`src/rtl/matriz_pkg.sv`:
```
// rtl/matriz_pkg.sv - shared matrix datapath constants, state enum and N2 helper
//
// Shared by subtracao and soma.
//   TAMANHO_PADRAO : default matrix dimension
//   LARGURA_PADRAO : default element width in bits
//   estado_t       : load/drain state of the streaming matrix blocks
//   n2()           : number of elements in a TAMANHO x TAMANHO matrix

package matriz_pkg;

    localparam int TAMANHO_PADRAO = 5;
    localparam int LARGURA_PADRAO = 8;

    typedef enum logic {
        CARGA = 1'b0,
        SAIDA = 1'b1
    } estado_t;

    function automatic int n2(input int tamanho);
        return tamanho * tamanho;
    endfunction

endpackage

```
`src/rtl/subtracao_if.sv`:
```
// rtl/subtracao_if.sv - input pair stream and output element stream of subtracao
//
// Signals:
//   in_valid/in_ready/in_a/in_b           : pair stream (A element, B element)
//   out_valid/out_ready/out_c/out_neg/out_last : difference stream, row-major
// Modports:
//   slave  : the subtractor's view
//   master : the producer/consumer view

interface subtracao_if #(
    parameter int LARGURA = matriz_pkg::LARGURA_PADRAO
);

    logic               in_valid;
    logic               in_ready;
    logic [LARGURA-1:0] in_a;
    logic [LARGURA-1:0] in_b;

    logic               out_valid;
    logic               out_ready;
    logic [LARGURA-1:0] out_c;
    logic               out_neg;
    logic               out_last;

    modport slave (
        input  in_valid, in_a, in_b, out_ready,
        output in_ready, out_valid, out_c, out_neg, out_last
    );

    modport master (
        output in_valid, in_a, in_b, out_ready,
        input  in_ready, out_valid, out_c, out_neg, out_last
    );

endinterface

```
`src/rtl/subtracao_elem.sv`:
```
// rtl/subtracao_elem.sv - combinational element subtractor with borrow flag
//
// Ports:
//   a, b : unsigned operands
//   diff : a - b, wrapping by default, clamped to 0 when a < b if
//          SUBTRACAO_SAT_EN is defined
//   neg  : 1 when a < b, in either build
// Build macro: SUBTRACAO_SAT_EN

module subtracao_elem #(
    parameter int LARGURA = 8
) (
    input  logic [LARGURA-1:0] a,
    input  logic [LARGURA-1:0] b,
    output logic [LARGURA-1:0] diff,
    output logic               neg
);

    logic [LARGURA-1:0] bruto;

    always_comb begin
        bruto = a - b;
        neg   = (a < b);
`ifdef SUBTRACAO_SAT_EN
        diff  = neg ? '0 : bruto;
`else
        diff  = bruto;
`endif
    end

endmodule

```
`src/rtl/subtracao.sv`:
```
// rtl/subtracao.sv - streaming element-wise matrix subtractor C = A - B
//
// Ports:
//   clk   : rising-edge clock
//   rst_n : synchronous active-low reset
//   bus   : subtracao_if.slave; loads N2 pairs row-major, then drains N2
//           differences row-major with borrow flag and last marker
// Build macro: SUBTRACAO_SAT_EN (saturating subtraction, see subtracao_elem)

module subtracao
    import matriz_pkg::*;
#(
    parameter int TAMANHO = TAMANHO_PADRAO,
    parameter int LARGURA = LARGURA_PADRAO
) (
    input  logic        clk,
    input  logic        rst_n,
    subtracao_if.slave  bus
);

    localparam int N2 = n2(TAMANHO);
    localparam int IW = (N2 > 1) ? $clog2(N2) : 1;
    localparam logic [IW-1:0] IDX_ULT = IW'(N2 - 1);

    estado_t          state_q, state_d;
    logic [IW-1:0]    idx_q, idx_d;
    logic             in_ready_q, in_ready_d;
    logic             out_valid_q, out_valid_d;

    // Each slot holds {borrow, difference}.
    logic [LARGURA:0] mem_q [N2];

    logic [LARGURA-1:0] elem_diff;
    logic               elem_neg;
    logic               accept;
    logic               handshake;
    logic [LARGURA:0]   slot_rd;

    subtracao_elem #(
        .LARGURA (LARGURA)
    ) u_elem (
        .a    (bus.in_a),
        .b    (bus.in_b),
        .diff (elem_diff),
        .neg  (elem_neg)
    );

    // Ready/valid are flops, so neither depends combinationally on the
    // opposite handshake input.
    assign accept    = bus.in_valid && in_ready_q;
    assign handshake = out_valid_q && bus.out_ready;

    always_comb begin
        state_d     = state_q;
        idx_d       = idx_q;
        in_ready_d  = in_ready_q;
        out_valid_d = out_valid_q;
        case (state_q)
            CARGA: begin
                if (accept) begin
                    if (idx_q == IDX_ULT) begin
                        state_d     = SAIDA;
                        idx_d       = '0;
                        in_ready_d  = 1'b0;
                        out_valid_d = 1'b1;
                    end else begin
                        idx_d = idx_q + 1'b1;
                    end
                end
            end
            SAIDA: begin
                if (handshake) begin
                    if (idx_q == IDX_ULT) begin
                        state_d     = CARGA;
                        idx_d       = '0;
                        in_ready_d  = 1'b1;
                        out_valid_d = 1'b0;
                    end else begin
                        idx_d = idx_q + 1'b1;
                    end
                end
            end
            default: begin
                state_d     = CARGA;
                idx_d       = '0;
                in_ready_d  = 1'b1;
                out_valid_d = 1'b0;
            end
        endcase
    end

    always_ff @(posedge clk) begin
        if (!rst_n) begin
            state_q     <= CARGA;
            idx_q       <= '0;
            in_ready_q  <= 1'b1;
            out_valid_q <= 1'b0;
        end else begin
            state_q     <= state_d;
            idx_q       <= idx_d;
            in_ready_q  <= in_ready_d;
            out_valid_q <= out_valid_d;
        end
    end

    // Buffer is not reset: a fresh load overwrites every slot before it is read.
    always_ff @(posedge clk) begin
        if (rst_n && accept) begin
            mem_q[idx_q] <= {elem_neg, elem_diff};
        end
    end

    assign slot_rd = mem_q[idx_q];

    // Data outputs are gated to zero while no element is being offered.
    assign bus.in_ready  = in_ready_q;
    assign bus.out_valid = out_valid_q;
    assign bus.out_c     = out_valid_q ? slot_rd[LARGURA-1:0] : '0;
    assign bus.out_neg   = out_valid_q && slot_rd[LARGURA];
    assign bus.out_last  = out_valid_q && (idx_q == IDX_ULT);

endmodule

```
`src/flat_wrapper.sv`:
```
// flat-port wrapper written by rule: the top's interface ports become plain ports
module subtracao_flat import matriz_pkg::*;
#(
    parameter int TAMANHO = TAMANHO_PADRAO,
    parameter int LARGURA = LARGURA_PADRAO
)
  (clk, rst_n, bus_in_valid, bus_in_a, bus_in_b, bus_out_ready, bus_in_ready, bus_out_valid, bus_out_c, bus_out_neg, bus_out_last);
  subtracao_if #(.LARGURA(LARGURA)) bus_i ();
  input  logic clk;
  input  logic rst_n;
  input wire logic [$bits(bus_i.in_valid)-1:0] bus_in_valid;
  input wire logic [$bits(bus_i.in_a)-1:0] bus_in_a;
  input wire logic [$bits(bus_i.in_b)-1:0] bus_in_b;
  input wire logic [$bits(bus_i.out_ready)-1:0] bus_out_ready;
  output wire logic [$bits(bus_i.in_ready)-1:0] bus_in_ready;
  output wire logic [$bits(bus_i.out_valid)-1:0] bus_out_valid;
  output wire logic [$bits(bus_i.out_c)-1:0] bus_out_c;
  output wire logic [$bits(bus_i.out_neg)-1:0] bus_out_neg;
  output wire logic [$bits(bus_i.out_last)-1:0] bus_out_last;
  assign bus_i.in_valid = bus_in_valid;
  assign bus_i.in_a = bus_in_a;
  assign bus_i.in_b = bus_in_b;
  assign bus_i.out_ready = bus_out_ready;
  assign bus_in_ready = bus_i.in_ready;
  assign bus_out_valid = bus_i.out_valid;
  assign bus_out_c = bus_i.out_c;
  assign bus_out_neg = bus_i.out_neg;
  assign bus_out_last = bus_i.out_last;
  subtracao #(.TAMANHO(TAMANHO), .LARGURA(LARGURA)) u_core (.clk(clk), .rst_n(rst_n), .bus(bus_i));
endmodule
```
`config.mk`:
```
export PLATFORM = ihp-sg13g2
export DESIGN_NAME = subtracao_flat
export DESIGN_NICKNAME = d
export VERILOG_FILES = /design/src/rtl/matriz_pkg.sv /design/src/rtl/subtracao_if.sv /design/src/rtl/subtracao_elem.sv /design/src/rtl/subtracao.sv /design/src/flat_wrapper.sv
export SDC_FILE = /design/constraint.sdc
export NUM_CORES = 1
export LEC_CHECK = 0
export BUFFER_PORTS_ARGS = -buffer_cell sg13g2_buf_2
export CORE_UTILIZATION = 55
export CTS_CLUSTER_DIAMETER = 150
export DETAILED_ROUTE_END_ITERATION = 10
export PLACE_DENSITY = 0.75
export SYNTH_ARGS = -nofsm -noshare
export SYNTH_HDL_FRONTEND = slang
export SYNTH_SLANG_ARGS = --single-unit
```
`constraint.sdc`:
```
create_clock -name clk -period 1.35 [get_ports clk]
set_input_delay 0.0675 -clock clk [delete_from_list [all_inputs] [get_ports clk]]
set_output_delay 0.0675 -clock clk [all_outputs]
set_load 0.1 [all_outputs]
```
==> results of run 1 <==
worst paths after layout:
check | start | to | slack, ns | cells past startpoint
max | flop | bus_out_c[3] | -0.24 | 9
min | bus_out_ready | u_core.state_q$_SDFF_PN0_ | 0.06 | 4
max reg2reg | u_core.idx_q[2]$_SDFFE_PN0P_ | u_core.mem_q[18][1]$_DFFE_PP_ | 0.04 | 6
min reg2reg | u_core.mem_q[5][2]$_DFFE_PP_ | u_core.mem_q[5][2]$_DFFE_PP_ | 0.28 | 2
critical path, delay by kind of cell (launching register included):
kind,cells,cell delay [ns]
and+or+nand+nor,1,0.09
AOI/OAI and AO/OA,2,0.27
buffers and inverters,5,0.45
DFF,1,0.20
muxes,1,0.22
flip-flops by register name (all words and copies together) (netlist names), named ones only:
| name | count |
|---|---|
| u_core.idx_q | 5 |
| u_core.bus.in_ready | 1 |
| u_core.state_q | 1 |
| u_core.bus.out_valid | 1 |
| u_core.mem_q | 225 |
stage by stage:
stage / setup slack [ns] / instance area [µm²] / instances / util / setup TNS [ns]
2_1_floorplan: 0.01815 / 27700 / 1790 / - / 0
3_3_place_gp: -0.07975 / 29720 / 1948 / 0.6357 / -0.1719
3_5_place_dp: -0.04772 / 29730 / 1950 / 0.6360 / -0.6781
4_1_cts: -0.2618 / 31510 / 1994 / 0.6742 / -2.067
5_1_grt: -0.3219 / 31870 / 2025 / 0.6818 / -2.743
6_report: -0.2396 / 31870 / 2025 / 0.6818 / -1.819
power breakdown:
part / total, mW / internal [mW] / switching [mW]
logic: 1.81 / 0.782 / 1.03
registers: 10.2 / 10.0 / 0.161
clock network: 6.05 / 3.93 / 2.11
total: 18.0 / 14.7 / 3.31
placed cells by master, fill, tap and decap left out, types with 12 or more instances in the layout:
cell type and n:
a21oi_1 77, a221oi_1 28, a22oi_1 86, and2_1 33, and3_1 26, and4_1 26, buf_1 208, buf_16 44
buf_2 101, buf_4 32, buf_8 46, dfrbpq_1 230, inv_1 39, mux4_1 54, nand2_1 243, nand2b_1 64
nand3_1 35, nand4_1 59, nor3_1 26, nor3_2 14, nor4_2 13, o21ai_1 165, or3_1 31, or4_1 33
tiehi 238, xnor2_1 12
metal layers:
layer	share of wire	wire, µm	global-route usage	vias to the layer above
Metal1	-	-	-	6549
Metal2	0.54	29080	0.2849	5924
Metal3	0.41	22150	0.1604	484
Metal4	0.052	2813	0.003926	4
Metal5	0.000092	5	0	-
kinds of logic (layout without fill, tap and decap cells):
family,count (synthesis),count (layout),synth area share
multiplexers,56,56,0.08066
flip-flops,238,238,0.4492
buffers and inverters,245,480,0.08227
AND/OR/NAND/NOR,636,636,0.2400
XOR/XNOR,16,16,0.008947
other,1,238,0.0002796
AO/OA/AOI/OAI,361,361,0.1386
final cells by class:
type,count,area [µm²]
clock buffers,41,1664
clock inverters,1,7.258
fillers,2165,14880
inverters,48,277.6
multi-input cells,1069,12210
flip-flops and latches,238,11670
tie cells,238,1727
repair buffers,390,4307
what timing repair did:
| item | in CTS | in global routing |
|---|---|---|
| setup endpoints to repair | 25 | 158 |
| resized for setup | 16 | 32 |
| setup buffers | 2 | 31 |
| pin swaps | 20 | 21 |
==> flow_metrics.py, run 1 <==
metrics = {
    "run_status": {
        "outcome": "complete, but fails checks",
        "violations": "negative setup slack",
    },
    "cts": {
        "cts_inserted_buffers": 39,
        "root_buffer": "buf_8",
        "htreeDepth": 3,
        "ctsHoldBuffers": 0,
        "cts_tree": "done",
        "clock_latency_ns": 0.30,
        "clock_path_buffers": 3,
        "clk_pin_slew_worst_paths_ns": 0.03,
        "cts_sinks": 238,
    },
    "finish": {
        "diodes": 0,
        "area_delta_synth_final_pct": 22.76,
        "drive_above_1_share": 0.1412,
        "nets": 2044,
    },
    "synthesis": {
        "ys_warn_count": 1,
        "synthTopCellsByCount": "nand2_1 (245), dfrbpq_1 (238), o21ai_1 (165), buf_1 (96), a22oi_1 (86)",
        "synth.distinct_cells": 36,
        "syn_avg_cell_area_um2": 16.72,
        "ys_seq_area_frac": 0.4492,
        "synth_ff_type": "dfrbpq_1",
        "synth.area.top_cells": "dfrbpq_1 (45%), mux4_1 (7.9%), nand2_1 (6.9%), o21ai_1 (5.8%), a22oi_1 (3.6%)",
        "synthCells": 1553,
        "yosysMostFrequentCell": "nand2_1",
        "ys_ff_latch": 238,
        "syn-cell-area_um2": 25960,
        "synth_top_area_share": 0.4492,
        "synth_area_leader_cell": "dfrbpq_1",
    },
    "floorplanning": {
        "ios": 32,
        "coreArea_um2": 46750,
        "start_util": 0.5553,
        "core.rowCount": 57,
        "die_area_um2": 63630,
        "fp.dieW_um": 252.3,
        "taps": 0,
        "die_y_um": 252.3,
    },
    "timing": {
        "min_period_ns": 1.590,
        "hold_viol_final": 0,
        "relSlewSlack": 0.8490,
        "finalMaxSlewViolations": 0,
        "setup_slack_ns": -0.2396,
        "fin_skew_ns": 0.01274,
        "whs_ns": 0.05982,
        "worst_slew_pin_slew_ns": 0.3786,
        "grt_setup_unrepaired": "yes",
        "fin_crit_sh": 1.177,
        "finalSetupViolCount": 9,
        "fanout_violations": 0,
        "max_freq_ghz": 0.6291,
    },
    "worst_setup_path": {
        "cp_slowest_cell": "mux4_1",
        "crit_arrival_ns": 1.52,
        "critPathCaptureType": "primary output",
        "cp_max_fo": 8,
        "cp_cell_sequence": "buf_8, buf_16, buf_8, mux4_1, a22oi_1, nand2_2, a22oi_1, inv_2, buf_16",
        "cp-start-kind": "flop",
        "crit_path_max_incr_delay_ns": 0.22,
        "critPathKind": "reg -> out",
        "required_ns": 1.28,
    },
    "worst_hold_path": {
        "hold_class": "in -> reg",
    },
    "routing": {
        "drc": 0,
        "drt_first_pass_iters": 5,
        "vias": 12960,
        "routed_wirelength_um": 54060,
        "vias_per_cell": 6.400,
        "detail-route-antenna-nets": 0,
        "wl_per_cell_um": 26.69,
        "drtIter0Drc": 989,
    },
    "power": {
        "total_power_mw": 18.03,
        "p_per_area_nw_per_um2": 565.6,
        "leakagePower_nw": 1153,
        "peakVddDrop_mv": 11.34,
    },
    "grt": {
        "grt_use_total": 0.1089,
        "antenna_found_initial": 0,
        "grt_max_degree": 9,
        "grt_pass1_wl_um": 83640,
        "overflow": 0,
        "first_global_vias": 12530,
    },
    "place": {
        "place.gp.congestion": 0.4852,
        "numPortBuffers": 31,
        "hpwl_um": 41690,
    },
    "flow_run": {
        "maxCapViolCount": 0,
    },
}
(Power assumes the default switching activity.)
==> run 2, diff against run 1 <==
--- a/config.mk
+++ b/config.mk
@@ -6,6 +6,7 @@
 export NUM_CORES = 1
 export LEC_CHECK = 0
 export BUFFER_PORTS_ARGS = -buffer_cell sg13g2_buf_2
+export CORE_MARGIN = 35
 export CORE_UTILIZATION = 55
 export CTS_CLUSTER_DIAMETER = 150
 export DETAILED_ROUTE_END_ITERATION = 10
==> flow_metrics.py, run 2 (synthesis results as in run 1) <==
metrics = {
    "finish": {
        "largest_register": "u_core.mem_q",
        "area_delta_synth_final_pct": 24.36,
        "fill_cells": 2029,
        "layout_commonest_cell": "nand2_1",
        "fin_area_um2": 32280,
        "nets": 2062,
        "fin_util": 0.7029,
        "drive_above_1_share": 0.1522,
        "diodes": 0,
        "stdcell_count": 2043,
        "final_cell_mix": "nand2_1 (241), tiehi (238), dfrbpq_1 (230)",
        "top_regs": "u_core.mem_q x225, u_core.idx_q x5",
        "largest_reg_flops": 225,
    },
    "worst_setup_path": {
        "cp_max_fo": 8,
        "cp_top_family": "buffers and inverters",
        "cp_cell_sequence": "buf_8, buf_16, mux4_1, a22oi_1, nand2_1, a22oi_1, inv_2, buf_16",
        "crit_path_max_incr_delay_ns": 0.24,
        "required_ns": 1.28,
        "crit_buf_inv": 4,
        "crit_arrival_ns": 1.55,
        "critPathKind": "reg -> out",
        "critPathCaptureType": "primary output",
        "cp_slowest_cell": "dfrbpq_2",
        "cp-start-kind": "flop",
    },
    "cts": {
        "cts_sinks": 238,
        "cts_tree": "done",
        "clk_pin_slew_worst_paths_ns": 0.03,
        "clock_latency_ns": 0.30,
        "cts_inserted_buffers": 39,
        "root_buffer": "buf_8",
        "htreeDepth": 3,
        "clock_path_buffers": 3,
    },
    "place": {
        "place.gp.congestion": 0.4889,
        "place_inst": 1948,
        "numPortBuffers": 31,
        "dpl_cell_area_um2": 29670,
        "hpwl_um": 43400,
    },
    "floorplanning": {
        "fp.dieW_um": 287.3,
        "taps": 0,
        "die_area_um2": 82520,
        "core.rowCount": 56,
        "die_y_um": 287.3,
        "start_util": 0.5653,
        "coreArea_um2": 45930,
        "ios": 32,
    },
    "timing": {
        "grt_setup_unrepaired": "yes",
        "hold_viol_final": 0,
        "min_period_ns": 1.615,
        "fanout_violations": 0,
        "max_freq_ghz": 0.6193,
        "worst_slew_pin_slew_ns": 0.4334,
        "fin_skew_ns": 0.01592,
        "fin_crit_sh": 1.196,
        "finalSetupViolCount": 9,
        "relSlewSlack": 0.8272,
        "finalMaxSlewViolations": 0,
        "setup_slack_ns": -0.2647,
    },
    "power": {
        "p_per_area_nw_per_um2": 560.0,
        "leakagePower_nw": 1097,
        "peakVddDrop_mv": 13.59,
    },
    "routing": {
        "vias": 13420,
        "detail-route-antenna-nets": 0,
        "drtIter0Drc": 963,
        "drt_first_pass_iters": 5,
        "routed_wirelength_um": 57470,
        "drc": 0,
        "wl_per_cell_um": 28.13,
        "vias_per_cell": 6.569,
    },
    "grt": {
        "antenna_found_initial": 0,
        "overflow": 0,
        "grt_use_total": 0.08679,
        "first_global_vias": 12690,
        "grt_max_degree": 9,
        "grt_pass1_wl_um": 86150,
    },
    "flow_run": {
        "maxCapViolCount": 0,
    },
    "worst_hold_path": {
        "hold_class": "in -> reg",
    },
    "run_status": {
        "violations": "negative setup slack",
        "outcome": "complete, but fails checks",
    },
}
## run 2: cell count changes in the layout (fill, tap and decap cells not counted), moves of 4 or more
cell,previous run,this run
buf_8,46,51
nor3_1,26,22
nor3_2,14,18
or3_1,31,27
or3_2,1,5
## run 2: final timing paths
kind / startpoint / to / slack, ns / cells past startpoint
worst max-delay path: flop / bus_out_c[5] / -0.26 / 8
worst min-delay path: rst_n / u_core.state_q$_SDFF_PN0_ / 0.03 / 3
worst max register to register: u_core.bus.in_ready$_SDFFE_PN1P_ / u_core.mem_q[8][6]$_DFFE_PP_ / 0.03 / 6
worst min register to register: u_core.mem_q[12][2]$_DFFE_PP_ / u_core.mem_q[12][2]$_DFFE_PP_ / 0.28 / 2
## run 2: report_power, final
group          switching [mW]  internal, mW
Sequential              0.169          10.0
Combinational            1.07         0.772
Clock                    2.13          3.93
## run 2: routing by layer
layer | global-route usage | vias up | routed length, µm
Metal1 | - | 6581 | -
Metal2 | 0.2250 | 6233 | 30800
Metal3 | 0.1291 | 595 | 23130
Metal4 | 0.003010 | 12 | 3479
Metal5 | 0 | - | 61
## run 2: worst register-to-register path, stage by stage (launching register included)
cell      delay (ns)
dfrbpq_2        0.20
nand3_1         0.11
buf_8           0.12
buf_4           0.09
or4_2           0.35
a22oi_1         0.14
nand4_1         0.16
## run 2: what timing repair did
item / 4_1_cts / 5_1_grt
hold buffers: 1 / 0
pin swaps: 15 / 43
endpoints found under the hold margin: 2 / 0
resized for setup: 11 / 69
setup buffers: 11 / 41
endpoints found under the setup margin: 15 / 133
## run 2: layout make-up
type	count	area, µm²	share of cell area
clock inverter	1	7.258	0.0002248
sequential	238	11670	0.3616
multi-input combinational	1069	12260	0.3799
clock buffer	41	1664	0.05154
inverter	48	277.6	0.008599
tie	238	1727	0.05350
timing repair buffer	408	4670	0.1447
## run 2: per-stage QoR
| step | total power [mW] | worst slack, ns | hold WS (ns) | TNS (ns) |
|---|---|---|---|---|
| 4_1_cts | 18.02 | -0.2581 | 0.02322 | -2.123 |
| 3_5_place_dp | 11.99 | -0.01972 | 0.2755 | -0.02008 |
| 2_1_floorplan | 11.40 | 0.01815 | 0.1589 | 0 |
| 5_1_grt | 18.52 | -0.3564 | 0.03320 | -3.165 |
| 6_report | 18.08 | -0.2647 | 0.03377 | -2.056 |
| 3_3_place_gp | 11.93 | -0.04058 | 0.2702 | -0.04070 |
==> run 3, diff against run 2 <==
--- a/config.mk
+++ b/config.mk
@@ -10,6 +10,7 @@
 export CORE_UTILIZATION = 55
 export CTS_CLUSTER_DIAMETER = 150
 export DETAILED_ROUTE_END_ITERATION = 10
+export GPL_TIMING_DRIVEN = 0
 export PLACE_DENSITY = 0.75
 export SYNTH_ARGS = -nofsm -noshare
 export SYNTH_HDL_FRONTEND = slang
==> flow_metrics.py, run 3 (synthesis results as in run 1) <==
metrics = {
    "worst_setup_path": {
        "crit_path_max_incr_delay_ns": 0.24,
        "critPathCaptureType": "primary output",
        "crit_top_cell": "buf_16",
        "worstRegToRegCells": 9,
        "critPathKind": "reg -> out",
        "cp_cell_sequence": "buf_16, buf_16, buf_16, buf_1, mux4_1, a22oi_1, o21ai_1, a22oi_1, inv_2, buf_8",
        "required_ns": 1.28,
        "cp_slowest_cell": "dfrbpq_2",
        "r2r_end": "u_core.mem_q[5][8]$_DFFE_PP_",
        "r2r_slack_ns": -0.19,
        "crit_arrival_ns": 1.75,
        "cp-start-kind": "flop",
        "r2r_start": "u_core.bus.in_ready$_SDFFE_PN1P_",
        "cp-endpoint": "bus_out_c[3]",
        "cp_max_fo": 6,
    },
    "routing": {
        "routed_wirelength_um": 83650,
        "vias_per_cell": 7.262,
        "drtIter0Drc": 1540,
        "vias": 15740,
        "wl_per_cell_um": 38.58,
        "drc": 0,
        "drt_first_pass_iters": 5,
        "detail-route-antenna-nets": 0,
    },
    "power": {
        "leakagePower_nw": 957.3,
        "total_power_mw": 18.73,
        "peakVddDrop_mv": 15.07,
        "p_per_area_nw_per_um2": 511.8,
    },
    "timing": {
        "grt_setup_unrepaired": "yes",
        "max_freq_ghz": 0.5498,
        "finalSetupViolCount": 137,
        "fin_skew_ns": 0.01430,
        "fin_tns_setup_ns": -9.537,
        "fin_crit_sh": 1.347,
        "hold_viol_final": 0,
        "setup_slack_ns": -0.4690,
        "relSlewSlack": 0.8742,
        "min_period_ns": 1.819,
        "fanout_violations": 0,
        "whs_ns": 0.07034,
        "finalMaxSlewViolations": 0,
        "worst_slew_pin_slew_ns": 0.3155,
    },
    "cts": {
        "clock_latency_ns": 0.30,
        "cts_inserted_buffers": 39,
        "root_buffer": "buf_8",
        "cts_sinks": 238,
        "clock_path_buffers": 3,
        "cts_tree": "done",
        "htreeDepth": 3,
        "clk_pin_slew_worst_paths_ns": 0.03,
    },
    "floorplanning": {
        "fp.dieW_um": 287.3,
        "taps": 0,
        "die_y_um": 287.3,
        "die_area_um2": 82520,
        "start_util": 0.5653,
        "ios": 32,
        "core.rowCount": 56,
        "coreArea_um2": 45930,
    },
    "finish": {
        "nets": 2187,
        "stdcell_count": 2168,
        "fin_util": 0.7967,
        "top_regs": "u_core.mem_q x225, u_core.idx_q x5",
        "largest_reg_flops": 225,
        "drive_above_1_share": 0.2546,
        "area_delta_synth_final_pct": 40.94,
        "diodes": 0,
        "largest_register": "u_core.mem_q",
        "layout_commonest_cell": "tiehi",
        "final_cell_mix": "tiehi (238), dfrbpq_1 (233), buf_1 (193)",
    },
    "grt": {
        "grt_max_degree": 9,
        "overflow": 0,
        "grt_use_total": 0.1190,
        "first_global_vias": 13890,
        "grt_pass1_wl_um": 110200,
        "antenna_found_initial": 0,
    },
    "run_status": {
        "outcome": "complete, but fails checks",
        "violations": "negative setup slack",
    },
    "place": {
        "place_inst": 1959,
        "numPortBuffers": 26,
        "place.gp.congestion": 0.4929,
        "hpwl_um": 56040,
    },
    "flow_run": {
        "maxCapViolCount": 0,
    },
    "worst_hold_path": {
        "hold_class": "in -> reg",
    },
}
-- run 3: changes by cell type in the layout (fill, tap and decap cells not counted), sizes merged --
cell / previous run / this run
buf: 448 / 573
-- run 3: how the worst min path moves through the flow --
stage	slack, ns	cells after the start	startpoint	end
4_1_cts	0.05	4	bus_in_b[7]	u_core.mem_q[1][8]$_DFFE_PP_
3_3_place_gp	0.27	2	u_core.mem_q[12][2]$_DFFE_PP_	u_core.mem_q[12][2]$_DFFE_PP_
6_report	0.07	4	bus_in_b[7]	u_core.mem_q[1][8]$_DFFE_PP_
2_1_floorplan	0.16	1	rst_n	flop
5_1_grt	0.05	4	bus_in_b[7]	u_core.mem_q[1][8]$_DFFE_PP_
3_5_place_dp	0.28	2	u_core.mem_q[16][2]$_DFFE_PP_	u_core.mem_q[16][2]$_DFFE_PP_
-- run 3: metrics by stage --
step	worst slack, ns	cell area [µm²]
after global placement	-0.5439	27930
after global routing	-0.5660	36590
final	-0.4690	36590
after CTS	-0.4355	34430
after detailed placement	-1.172	28970
after floorplan	0.01815	27700
-- run 3: metal layers --
metal / global-route usage / wire length (µm) / part of all wire / vias to the layer above
Metal5: 0.0004611 / 315 / 0.0038 / -
Metal1: - / - / - / 6826
Metal3: 0.1553 / 29900 / 0.36 / 1508
Metal2: 0.3008 / 38260 / 0.46 / 7354
Metal4: 0.03857 / 15170 / 0.18 / 55
-- run 3: timing repair --
item | 4_1_cts | 5_1_grt
endpoints found under the hold margin | 5 | 0
resized for setup | 387 | 210
hold buffers | 1 | 0
endpoints found under the setup margin | 239 | 227
pin swaps | 119 | 82
setup buffers | 114 | 73
-- run 3: power by group --
group	total (mW)	switching (mW)	internal (mW)
combinational	2.36	1.41	0.943
clock	6.20	2.26	3.93
sequential	10.2	0.169	10.0
total	18.7	3.85	14.9
-- run 3: worst max-delay path: cells and delay by family (launching register included) --
kind / cells / cell delay (ns)
buf+inv: 6 / 0.54
compound gates: 3 / 0.42
flops: 1 / 0.24
mux: 1 / 0.24
-- run 3: area by class of cell --
cell class / instances / area (µm²)
multi-input cells: 1069 / 12710
fillers: 1599 / 9337
plain buffers: 181 / 2740
inverters: 48 / 277.6
repair buffers: 352 / 5797
tie cells: 238 / 1727
clock buffers: 41 / 1664
clock inverters: 1 / 7.258
flip-flops and latches: 238 / 11670
